<file path="config.mk">
export PLATFORM = asap7
export DESIGN_NAME = m8088_bus_target
export DESIGN_NICKNAME = d
export VERILOG_FILES = /design/src/rtl/m8088_bus_pkg.sv /design/src/rtl/m8088_wait_counter.sv /design/src/rtl/m8088_bus_target.sv
export SDC_FILE = /design/constraint.sdc
export NUM_CORES = 1
export LEC_CHECK = 0
export BUFFER_PORTS_ARGS = -buffer_cell BUFx2_ASAP7_75t_R
export CAP_MARGIN = 10
export CORE_MARGIN = 3
export CORE_UTILIZATION = 55
export CORNER = TC
export DETAILED_ROUTE_END_ITERATION = 16
export GPL_TIMING_DRIVEN = 0
export PLACE_DENSITY = 0.95
export SYNTH_ARGS = -nofsm -noshare
export SYNTH_HDL_FRONTEND = slang
export SYNTH_SLANG_ARGS = --single-unit
</file>
<file path="constraint.sdc">
# times in ps, capacitances in fF
create_clock -name CORE_CLK -period 440 [get_ports CORE_CLK]
set_input_delay 132 -clock CORE_CLK [delete_from_list [all_inputs] [get_ports CORE_CLK]]
set_output_delay 132 -clock CORE_CLK [all_outputs]
set_load 3 [all_outputs]
</file>
<file path="src/rtl/m8088_bus_pkg.sv">
// Shared types and constants for the 8088 bus target.
package m8088_bus_pkg;

  localparam int         ADDR_W      = 20;
  localparam int         WAIT_W      = 4;
  localparam logic [7:0] DIN_DEFAULT = 8'hFF;

  typedef enum logic [2:0] {
    S_IDLE = 3'd0,
    S_ADDR = 3'd1,
    S_REQ  = 3'd2,
    S_HOLD = 3'd3,
    S_DONE = 3'd4
  } bus_state_t;

endpackage

</file>
<file path="src/rtl/m8088_wait_counter.sv">
// Loadable down-counter that saturates at zero; sets the minimum READY-low time.
module m8088_wait_counter
  import m8088_bus_pkg::*;
(
  input  logic              CORE_CLK,
  input  logic              RESET_n,
  input  logic              load,
  input  logic [WAIT_W-1:0] load_val,
  input  logic              dec,
  output logic              zero
);

  logic [WAIT_W-1:0] count;

  always_ff @(posedge CORE_CLK or negedge RESET_n) begin
    if (!RESET_n) begin
      count <= '0;
    end else if (load) begin
      count <= load_val;
    end else if (dec && (count != '0)) begin
      count <= count - 1'b1;
    end
  end

  assign zero = (count == '0);

endmodule

</file>
<file path="src/rtl/m8088_bus_target.sv">
// 8088 bus target: turns CPU bus cycles into a req/ack backend handshake.
// Optional interrupt-acknowledge handling is enabled by M8088_TARGET_INTA_EN.
module m8088_bus_target
  import m8088_bus_pkg::*;
#(
  parameter int WAIT_STATES = 1
) (
  input  logic              CORE_CLK,
  input  logic              RESET_n,
  input  logic              ALE,
  input  logic              RD_n,
  input  logic              WR_n,
  input  logic              INTA_n,
  input  logic              IOM,
  input  logic [ADDR_W-1:0] addr,
  input  logic [7:0]        dout,
  output logic [7:0]        din,
  output logic              READY,
  output logic              req,
  output logic              req_we,
  output logic              req_io,
  output logic [ADDR_W-1:0] req_addr,
  output logic [7:0]        req_wdata,
  input  logic              ack,
  input  logic [7:0]        rdata,
  input  logic [7:0]        int_vector,
  output logic [2:0]        state_dbg
);

  // Backend handshake: req rises with addr/we/io/wdata valid and holds all of
  // them stable until ack is sampled high; req drops the cycle after. ack is
  // ignored whenever req is low.

  localparam logic [WAIT_W-1:0] WAIT_INIT = WAIT_W'(WAIT_STATES);

  bus_state_t        state, state_nxt;
  logic              ale_q, ale_q_nxt;
  logic              abort_q, abort_nxt;
  logic              aborting;
  logic              inta_strobe;
  logic              cnt_load, cnt_dec, cnt_zero;
  logic [7:0]        din_nxt;
  logic              ready_nxt, req_nxt, req_we_nxt, req_io_nxt;
  logic [ADDR_W-1:0] req_addr_nxt;
  logic [7:0]        req_wdata_nxt;

  assign state_dbg = state;
  assign cnt_load  = (state == S_ADDR) && (state_nxt == S_REQ);
  assign cnt_dec   = (state == S_REQ) || (state == S_HOLD);
  // A released strobe during REQ still finishes the backend transfer.
  assign aborting  = abort_q || ((state == S_REQ) && RD_n && WR_n);

  m8088_wait_counter u_wait (
    .CORE_CLK (CORE_CLK),
    .RESET_n  (RESET_n),
    .load     (cnt_load),
    .load_val (WAIT_INIT),
    .dec      (cnt_dec),
    .zero     (cnt_zero)
  );

`ifdef M8088_TARGET_INTA_EN
  logic inta_cnt, inta_cnt_nxt;

  assign inta_strobe = !INTA_n;

  always_ff @(posedge CORE_CLK or negedge RESET_n) begin
    if (!RESET_n) inta_cnt <= 1'b0;
    else          inta_cnt <= inta_cnt_nxt;
  end
`else
  logic unused_int_vector;

  assign inta_strobe       = 1'b0;
  assign unused_int_vector = ^int_vector;
`endif

  always_ff @(posedge CORE_CLK or negedge RESET_n) begin
    if (!RESET_n) begin
      state     <= S_IDLE;
      ale_q     <= 1'b0;
      abort_q   <= 1'b0;
      din       <= DIN_DEFAULT;
      READY     <= 1'b1;
      req       <= 1'b0;
      req_we    <= 1'b0;
      req_io    <= 1'b0;
      req_addr  <= '0;
      req_wdata <= '0;
    end else begin
      state     <= state_nxt;
      ale_q     <= ale_q_nxt;
      abort_q   <= abort_nxt;
      din       <= din_nxt;
      READY     <= ready_nxt;
      req       <= req_nxt;
      req_we    <= req_we_nxt;
      req_io    <= req_io_nxt;
      req_addr  <= req_addr_nxt;
      req_wdata <= req_wdata_nxt;
    end
  end

  always_comb begin
    state_nxt = state;
    unique case (state)
      S_IDLE: begin
        if (inta_strobe)        state_nxt = S_DONE;
        else if (!ALE && ale_q) state_nxt = S_ADDR;
      end
      S_ADDR: begin
        if (!WR_n || !RD_n)     state_nxt = S_REQ;
        else if (inta_strobe)   state_nxt = S_DONE;
        else if (ALE)           state_nxt = S_IDLE;
      end
      S_REQ: begin
        if (ack) begin
          if (!cnt_zero)        state_nxt = S_HOLD;
          else if (aborting)    state_nxt = S_IDLE;
          else                  state_nxt = S_DONE;
        end
      end
      S_HOLD: begin
        if (cnt_zero)           state_nxt = aborting ? S_IDLE : S_DONE;
      end
      S_DONE: begin
        if (RD_n && WR_n && INTA_n) state_nxt = S_IDLE;
      end
      default:                  state_nxt = S_IDLE;
    endcase
  end

  always_comb begin
    ale_q_nxt     = 1'b0;
    abort_nxt     = abort_q;
    din_nxt       = din;
    req_we_nxt    = req_we;
    req_io_nxt    = req_io;
    req_addr_nxt  = req_addr;
    req_wdata_nxt = req_wdata;
    ready_nxt     = (state_nxt == S_IDLE) || (state_nxt == S_DONE);
    req_nxt       = (state_nxt == S_REQ);

    // Address is only ever taken in IDLE; ALE elsewhere is ignored.
    if (state == S_IDLE) begin
      ale_q_nxt = ALE;
      if (ALE) begin
        req_addr_nxt = addr;
        req_io_nxt   = IOM;
      end
    end

    // WR_n wins when both strobes are low.
    if (cnt_load) begin
      req_we_nxt = !WR_n;
      abort_nxt  = 1'b0;
      if (!WR_n) req_wdata_nxt = dout;
    end

    if (state == S_REQ) begin
      if (RD_n && WR_n) abort_nxt = 1'b1;
      if (ack)          din_nxt   = rdata;
    end

`ifdef M8088_TARGET_INTA_EN
    inta_cnt_nxt = inta_cnt;
    if (((state == S_IDLE) || (state == S_ADDR)) && (state_nxt == S_DONE)) begin
      din_nxt      = inta_cnt ? int_vector : DIN_DEFAULT;
      inta_cnt_nxt = !inta_cnt;
    end
`endif
  end

endmodule

</file>
==> results.py, run 1 <==
metrics = {
    "run_status": {
        "status": "complete, no violations",
    },
    "sta": {
        "tns_ps": 0,
        "hold_viol_final": 0,
        "setup_viol": 0,
        "max_slew.worst_pin.slew_ps": 226.5,
        "period_needed_ps": 337.8,
        "fin_skew_ps": 5.623,
        "min_period_over_period_pct": 76.78,
        "rsz0062_at_grt": "no",
        "drv_slew": 0,
        "fmax_ghz": 2.960,
        "maxSlewHeadroom_pct": 29.22,
    },
    "final_layout": {
        "final_nets": 416,
        "fillers": 308,
        "antenna_cells": 0,
        "multi_input_area_um2": 10.51,
        "register_area_um2": 18.57,
        "final_cell_count_no_fill": 421,
        "area_growth_pct": 31.57,
        "drive_gt1_share_pct": 35.62,
    },
    "critical_path": {
        "start_kind": "register",
        "critical_path.max_fanout": 8,
        "r2r_start": "state_dbg[1]$_DFF_PN0_",
        "cp_data_arrival_time_ps": 206,
        "r2r-end": "req_wdata[7]$_DFFE_PN0P_",
        "crit_required_ps": 308,
        "worstRegToRegCells": 7,
        "rrSetupSlack_ps": 202,
        "critical_path_class": "reg2out",
        "endpoint_kind": "output port",
    },
    "placement": {
        "hpwl_um": 688.6,
        "placedCellCount": 413,
        "gp_congestion": 0.5378,
        "io_buffers": 86,
    },
    "yosys": {
        "ys_seq_elements": 49,
        "avgSynthCellArea_um2": 0.1504,
        "synth.distinct_cells": 26,
        "netlist.area_leader.share_pct": 55.39,
        "ys_seq_area_share_pct": 55.39,
        "synth_warnings": 1,
        "yosysTopAreaCell": "DFFASRHQNx1",
        "async_reset_ff_share_pct": 100.0,
        "synthCells": 223,
        "synth_most_common_cell": "DFFASRHQNx1",
        "synthTopCellsByArea": "DFFASRHQNx1 55%, NOR2x1 8.1%, AO21x1 7.3%",
        "syn-cell-area_um2": 33.53,
        "synthTopCellsByCount": "49 x DFFASRHQNx1, 45 x INVx1, 31 x NOR2x1",
        "synth-main-ff-cell": "DFFASRHQNx1",
    },
    "power_and_ir_drop": {
        "total_power_w": 0.0006951,
        "power_density_mw_per_mm2": 15760,
        "p_leak_nw": 29.44,
        "vdd.ir_drop.worst_v": 0.003761,
    },
    "grt": {
        "grt_pass1_wl_mm": 1.222,
        "grt_pass1_vias": 2328,
        "grt_max_degree": 50,
        "grt_use_total_pct": 5.085,
        "grt-ovfl-total": 0,
    },
    "detailed_routing": {
        "wl_m4_um": 121,
        "ant_nets": 0,
        "drtIter0Drc": 59,
        "first_pass_iters": 4,
        "vias": 2340,
        "drcViolationCount": 0,
        "wirelength_um": 809,
        "detail_route.vias_per_cell": 5.558,
        "wl_per_cell_um": 1.922,
        "wl_m2_um": 212,
        "wl_m3_um": 352,
    },
    "floorplan": {
        "fp.dieW_um": 13.81,
        "die_y_um": 13.81,
        "core_area_um2": 58.79,
        "ios": 95,
        "die-area_um2": 190.7,
        "rows": 28,
        "start_util_pct": 57.04,
    },
    "cts": {
        "postCtsSetupBuffers": 0,
        "cts_max_level": 2,
        "cts_resized": 0,
        "clockRootBuffer": "BUFx2",
        "cts_tree": "built",
        "clock_tree.buffer_depth": 2,
        "clk_latency_ps": 55,
        "cts_buffers": 5,
        "cts.clk_slew.worst_paths_ps": 39,
        "clock_sinks": 49,
        "ctsHoldBuffers": 0,
    },
    "flow_run": {
        "drv_cap": 0,
    },
    "hold_path": {
        "whs_endpoint": "req_we$_DFFE_PN0P_",
        "worstHoldPathCells": 1,
        "worst_hold_path_type": "reg2reg",
        "holdCritStartpoint": "req_we$_DFFE_PN0P_",
    },
}
## worst max path at each step
stage                           start                  endpoint  slack [ps]  cells past startpoint
5_1_grt        state_dbg[0]$_DFF_PN0_              state_dbg[0]          92                      2
2_1_floorplan                    WR_n  req_wdata[7]$_DFFE_PN0P_         184                      5
6_report       state_dbg[0]$_DFF_PN0_              state_dbg[0]         102                      2
3_3_place_gp                     WR_n  req_wdata[7]$_DFFE_PN0P_         158                      6
4_1_cts        state_dbg[0]$_DFF_PN0_              state_dbg[0]         100                      2
3_5_place_dp                     WR_n  req_wdata[7]$_DFFE_PN0P_         157                      6
## registers in the layout, indices dropped and copies added, names as in the netlist
register	cells
req	1
din	8
u_wait.count	4
req_io	1
req_wdata	8
req_addr	20
ale_q	1
READY	1
req_we	1
state_dbg	3
abort_q	1
## worst max-delay path, cell delays in order, from the launching register on
cell,delay [ps]
DFFASRHQNx1,87
INVx2,31
BUFx2,31
## power by group
| part | switching (W) | internal, W | leakage [nW] |
|---|---|---|---|
| clock | 0.0000375 | 0.0000183 | 0.546 |
| combinational | 0.000193 | 0.000183 | 20.4 |
| sequential | 0.0000458 | 0.000218 | 8.52 |
| total | 0.000276 | 0.000419 | 29.4 |
## logic make-up after synthesis
kind of cell	synth area share, %
flip-flops	55.39
other	0.1304
XOR/XNOR	0.4783
AND/OR/NAND/NOR	16.70
AO/OA/AOI/OAI	14.17
buffers and inverters	13.13
## per-stage QoR
step	hold WS [ps]	setup WS, ps	instance area (um2)	util, %
6_report	54.11	102.2	44.12	75.05
5_1_grt	56.45	92.04	44.12	75.05
4_1_cts	54.41	100.5	44.12	75.05
3_5_place_dp	56.91	157.0	43.54	74.06
3_3_place_gp	55.50	157.9	43.54	74.06
2_1_floorplan	53.78	184.1	35.63	-
## cell usage in the layout, fill, tap and decap left out
master,count
NOR2x1,31
OA211x2,2
AND4x1,4
DFFASRHQNx1,49
AO21x1,28
AND3x1,1
AO21x2,3
INVx2,2
BUFx12f,5
BUFx4f,1
BUFx6f,4
AND2x2,3
XNOR2x2,1
OR4x1,2
INVx1,45
OAI21x1,2
AOI211x1,1
TIEHIx1,49
NAND2x1,15
OR3x1,6
OR2x2,1
BUFx2,95
BUFx3,1
OA21x2,11
AOI21x1,2
INVx8,1
## cell type report
class / instances / area share, %
inverters: 48 / 5.056
well taps: 56 / 3.701
repair buffers: 86 / 14.21
clock buffers: 8 / 1.322
multi-input cells: 113 / 23.83
plain buffers: 12 / 4.924
tie cells: 49 / 4.858
flip-flops and latches: 49 / 42.10
## layer usage
layer  track usage (%)  vias up
M1                   -      911
M2               8.078     1199
M3               9.142      158
M4               3.714       70
M5               4.499        2
M6                   0        0
M7                   0        -
Power figures use the tool's default switching activity.
==> run 2, diff against run 1 <==
Settings changed: CORE_UTILIZATION 55 to 46, PLACE_DENSITY 0.95 to 0.88.
Clock period 440 ps to 288 ps, I/O delays scaled along.
==> run 2 against run 1 <==
Flip-flop and latch count did not move; worst hold slack got worse by 12 ps; cell count rose by 1.2%; worst setup slack got worse by 91 ps; critical endpoint is now state_dbg[1]; critical path type unchanged; utilization fell by 10 points.
==> results.py, run 2 (synthesized netlist as in run 1, its figures left out) <==
metrics = {
    "run_status": {
        "status": "complete, no violations",
    },
    "floorplan": {
        "fp.dieW_um": 14.54,
        "core_area_um2": 68.67,
        "die-area_um2": 211.4,
        "die_y_um": 14.54,
        "rows": 30,
        "start_util_pct": 48.83,
        "ios": 95,
    },
    "detailed_routing": {
        "drcViolationCount": 0,
        "wl_per_cell_um": 1.887,
        "first_pass_iters": 4,
        "wirelength_um": 804,
        "detail_route.vias_per_cell": 5.451,
        "drtIter0Drc": 33,
        "vias": 2322,
        "ant_nets": 0,
    },
    "grt": {
        "grt_use_total_pct": 4.567,
        "grt_pass1_vias": 2299,
        "grt_max_degree": 50,
        "grt-ovfl-total": 0,
        "grt_pass1_wl_mm": 1.222,
    },
    "cts": {
        "ctsHoldBuffers": 0,
        "cts.clk_slew.worst_paths_ps": 42,
        "cts_tree": "built",
        "cts_resized": 0,
        "clock_sinks": 49,
        "cts_buffers": 5,
        "clockRootBuffer": "BUFx2",
        "clk_latency_ps": 55,
        "postCtsSetupBuffers": 1,
        "cts_max_level": 2,
        "clock_tree.buffer_depth": 2,
    },
    "sta": {
        "min_period_over_period_pct": 96.24,
        "maxSlewHeadroom_pct": 26.30,
        "period_needed_ps": 277.2,
        "setup_viol": 0,
        "drv_slew": 0,
        "max_slew.worst_pin.slew_ps": 235.8,
        "rsz0062_at_grt": "no",
        "hold_viol_final": 0,
        "fin_skew_ps": 4.815,
        "fmax_ghz": 3.608,
        "tns_ps": 0,
    },
    "critical_path": {
        "crit_path_start": "state_dbg[1]$_DFF_PN0_",
        "crit_path_cell_trace": "BUFx12f > INVx8 > BUFx2",
        "critPathMaxStageDelay_ps": 76,
        "critical_path.max_fanout": 8,
        "crit_required_ps": 202,
        "r2r_start": "state_dbg[1]$_DFF_PN0_",
        "cp_num_buf_inv": 3,
        "cp_data_arrival_time_ps": 191,
        "crit_slowest_cell": "DFFASRHQNx1",
        "critical_path_class": "reg2out",
        "endpoint_kind": "output port",
        "start_kind": "register",
        "crit_family": "flip-flops",
    },
    "final_layout": {
        "antenna_cells": 0,
        "multi_input_area_um2": 10.51,
        "drive_gt1_share_pct": 35.79,
        "fillers": 393,
        "finalInstanceArea_um2": 44.66,
        "final_cell_count_no_fill": 426,
        "area_growth_pct": 33.17,
        "register_area_um2": 18.57,
        "reg.largest.list": "req_addr (20), din (8), req_wdata (8)",
        "final_common_cell": "BUFx2",
        "top_register": "req_addr",
        "final_cell_mix": "92 x BUFx2, 49 x DFFASRHQNx1, 49 x TIEHIx1, 45 x INVx1, 31 x NOR2x1",
        "final_nets": 417,
        "largest_reg_flops": 20,
    },
    "placement": {
        "hpwl_um": 668.9,
        "placedCellCount": 417,
        "gp_congestion": 0.5186,
        "placed_cell_area_um2": 43.65,
        "io_buffers": 86,
    },
    "power_and_ir_drop": {
        "p_seq_share_pct": 36.6,
        "clock_power_share_pct": 10.7,
        "intPower_w": 0.0006694,
        "power_density_mw_per_mm2": 24500,
        "combPwrFrac_pct": 52.7,
        "swShare_pct": 38.80,
        "vdd.ir_drop.worst_v": 0.004702,
        "p_leak_nw": 30.15,
        "switching_power_w": 0.0004244,
    },
    "hold_path": {
        "holdCritStartpoint": "addr[16]",
        "worst_hold_path_type": "in2reg",
    },
    "flow_run": {
        "drv_cap": 0,
    },
}
## run 2: cell types whose count changed in the layout (fill, tap and decap cells not counted)
cell    change
BUFx2       -3
BUFx8       +2
BUFx10      +1
BUFx3       +1
## run 2: per-stage QoR
step                 power, W  setup slack (ps)  hold WS, ps  utilization [%]
global route         0.001142            0.2630        37.29            65.03
detailed placement  0.0009920             50.65        56.62            63.57
finish               0.001094             10.83        41.75            65.03
global placement    0.0009830             50.89        55.37            63.57
floorplan           0.0008340             65.97        53.78                -
CTS                  0.001107             7.855        40.81            65.03
## run 2: layout make-up
type / count / share of cell area [%]
Buffer: 12 / 4.865
Clock buffer: 8 / 2.057
Inverter: 48 / 4.995
Multi-Input combinational cell: 113 / 23.54
Sequential cell: 49 / 41.59
Tap cell: 60 / 3.918
Tie cell: 49 / 4.799
Timing Repair Buffer: 87 / 14.23
## run 2: worst reg2reg max path, stage by stage (launching register included)
cell and delay [ps]:
DFFASRHQNx1 74, BUFx12f 26, NAND2x1 11, OR3x1 32, BUFx6f 24, BUFx12f 23, NAND2x1 12, OA21x2 23
## run 2: path summary, 6_finish.rpt
check,to,slack (ps),depth (start not counted)
worst max-delay path,state_dbg[1],11,3
worst min-delay path,req_addr[16]$_DFFE_PN0P_,42,2
worst max register to register,req_wdata[7]$_DFFE_PN0P_,49,7
worst min register to register,u_wait.count[3]$_DFFE_PN0P_,54,1
max in group asynchronous,din[0]$_DFFE_PN1P_,115,1
min in group asynchronous,u_wait.count[2]$_DFFE_PN0P_,66,1
## run 2: per-layer routing
metal	vias to the layer above	GRT usage [%]	wire length [um]
M4	56	3.181	99
M7	-	0	0
M6	0	0	0
M2	1212	8.183	267
M1	913	-	-
M3	141	8.040	334
M5	0	3.325	102
## run 2: power groups by stage
stage / logic [W] / clock network, W / registers [W]
floorplan: 0.000432 / 0 / 0.000402
global placement: 0.000575 / 0 / 0.000408
detailed placement: 0.000581 / 0 / 0.000411
CTS: 0.000587 / 0.000118 / 0.000401
global route: 0.000610 / 0.000124 / 0.000408
finish: 0.000577 / 0.000117 / 0.000401
==> run 3, diff against run 2 <==
Settings changed: CORE_ASPECT_RATIO set to 0.8.
==> run 3 against run 2 <==
Register-to-register slack about the same; worst setup slack improved by 1.1 ps; clock skew increased by 1.1 ps; combinational power about the same.
==> results.py, run 3 (synthesized netlist as in run 1, its figures left out) <==
metrics = {
    "run_status": {
        "status": "complete, no violations",
    },
    "placement": {
        "placed_cell_area_um2": 43.48,
        "placedCellCount": 411,
        "hpwl_um": 670.2,
        "gp_congestion": 0.5236,
        "io_buffers": 86,
    },
    "final_layout": {
        "final_cell_count_no_fill": 419,
        "antenna_cells": 0,
        "top_register": "req_addr",
        "reg.largest.list": "req_addr (20), din (8), req_wdata (8)",
        "finish.utilization_pct": 63.80,
        "finalInstanceArea_um2": 44.21,
        "largest_reg_flops": 20,
        "final_common_cell": "BUFx2",
        "drive_gt1_share_pct": 35.62,
        "final_nets": 417,
        "area_growth_pct": 31.83,
        "final_cell_mix": "92 x BUFx2, 49 x DFFASRHQNx1, 49 x TIEHIx1, 45 x INVx1, 31 x NOR2x1",
    },
    "floorplan": {
        "start_util_pct": 48.40,
        "core_area_um2": 69.28,
        "rows": 27,
        "die_y_um": 13.64,
        "die-area_um2": 212.0,
        "fp.dieW_um": 15.55,
        "ios": 95,
    },
    "detailed_routing": {
        "drtIter0Drc": 78,
        "wl_m2_um": 253,
        "wirelength_um": 798,
        "wl_m4_um": 113,
        "drcViolationCount": 0,
        "first_pass_iters": 2,
        "vias": 2323,
        "wl_per_cell_um": 1.905,
        "wl_m3_um": 317,
        "detail_route.vias_per_cell": 5.544,
        "ant_nets": 0,
    },
    "cts": {
        "cts_tree": "built",
        "cts_buffers": 5,
        "clockRootBuffer": "BUFx2",
        "clk_latency_ps": 56,
        "clock_tree.buffer_depth": 2,
        "clock_sinks": 49,
        "cts.clk_slew.worst_paths_ps": 43,
        "cts_max_level": 2,
    },
    "critical_path": {
        "critPathMaxStageDelay_ps": 75,
        "r2r-end": "req_wdata[7]$_DFFE_PN0P_",
        "start_kind": "register",
        "endpoint_kind": "output port",
        "critical_path.max_fanout": 8,
        "crit_family": "flip-flops",
        "r2r_start": "state_dbg[1]$_DFF_PN0_",
        "cp_data_arrival_time_ps": 190,
        "critical_path_class": "reg2out",
        "crit_slowest_cell": "DFFASRHQNx1",
        "crit_required_ps": 202,
        "rrSetupSlack_ps": 49,
        "cp_num_buf_inv": 3,
        "worstRegToRegCells": 7,
        "crit_path_cell_trace": "BUFx12f > INVx8 > BUFx2",
    },
    "power_and_ir_drop": {
        "p_leak_nw": 29.75,
        "total_power_w": 0.001070,
        "vdd.ir_drop.worst_v": 0.005716,
        "power_density_mw_per_mm2": 24210,
    },
    "grt": {
        "grt-ovfl-total": 0,
        "grt_max_degree": 50,
        "grt_use_total_pct": 4.512,
        "grt_pass1_vias": 2196,
        "grt_pass1_wl_mm": 1.192,
    },
    "sta": {
        "tns_ps": 0,
        "hold_viol_final": 0,
        "period_needed_ps": 276.1,
        "drv_slew": 0,
        "fin_skew_ps": 5.927,
        "rsz0062_at_grt": "no",
        "fmax_ghz": 3.622,
        "maxSlewHeadroom_pct": 25.75,
        "min_period_over_period_pct": 95.86,
        "setup_viol": 0,
        "max_slew.worst_pin.slew_ps": 237.6,
    },
    "hold_path": {
        "holdCritStartpoint": "addr[2]",
        "whs_endpoint": "req_addr[2]$_DFFE_PN0P_",
        "worst_hold_path_type": "in2reg",
        "worstHoldPathCells": 2,
    },
    "flow_run": {
        "drv_cap": 0,
    },
}
[run 3: cell count changes in the layout (fill, tap and decap cells not counted)]
cell and delta:
INVx3 +1, BUFx8 -2
[run 3: layer usage]
| layer | up-vias | part of all wire, % | global-route usage [%] |
|---|---|---|---|
| M5 | 2 | 14 | 3.823 |
| M7 | - | 0 | 0 |
| M6 | 0 | 0 | 0 |
| M2 | 1180 | 32 | 7.866 |
| M1 | 912 | - | - |
| M3 | 162 | 40 | 7.786 |
| M4 | 67 | 14 | 3.072 |
[run 3: worst reg2reg max path, stage by stage (launching register included)]
cell,delay [ps]
DFFASRHQNx1,73
BUFx12f,26
NAND2x1,11
OR3x1,33
BUFx6f,25
BUFx12f,23
NAND2x1,11
OA21x2,23
[run 3: repair_timing]
item,in CTS,in global routing
setup buffers,1,0
hold endpoints to repair,0,0
hold buffers,0,0
gates resized for setup,0,0
endpoints found under the setup margin,1,0
[run 3: area by class of cell]
type | instances | area, um2
Clock inverter | 1 | 0.07290
Fill cell | 396 | 25.08
Inverter | 48 | 2.231
Timing Repair Buffer | 87 | 6.357
Clock buffer | 6 | 0.5686
Sequential cell | 49 | 18.57
Multi-Input combinational cell | 113 | 10.51
Tap cell | 54 | 1.575
Tie cell | 49 | 2.143
Buffer | 12 | 2.172
[run 3: how the worst max path moves through the flow]
stage / start / end / slack [ps] / depth (start not counted)
final: state_dbg[1]$_DFF_PN0_ / state_dbg[1] / 12 / 3
after global routing: state_dbg[1]$_DFF_PN0_ / state_dbg[1] / 3 / 3
after CTS: state_dbg[1]$_DFF_PN0_ / state_dbg[1] / 9 / 3
after detailed placement: WR_n / req_wdata[7]$_DFFE_PN0P_ / 49 / 6
after global placement: WR_n / req_wdata[7]$_DFFE_PN0P_ / 51 / 6
after floorplan: state_dbg[1]$_DFF_PN0_ / req_wdata[7]$_DFFE_PN0P_ / 66 / 7
[run 3: report_power, final]
group | total (W) | internal, W | switching [W]
combinational | 0.000575 | 0.000281 | 0.000295
clock | 0.0000950 | 0.0000338 | 0.0000611
sequential | 0.000400 | 0.000333 | 0.0000668
[run 3: through the flow]
| stage | setup WS, ps | hold slack (ps) |
|---|---|---|
| 2_1_floorplan | 65.97 | 53.78 |
| 5_1_grt | 2.702 | 35.48 |
| 4_1_cts | 8.632 | 39.03 |
| 3_3_place_gp | 50.56 | 56.34 |
| 3_5_place_dp | 49.31 | 56.79 |
| 6_report | 11.93 | 40.63 |
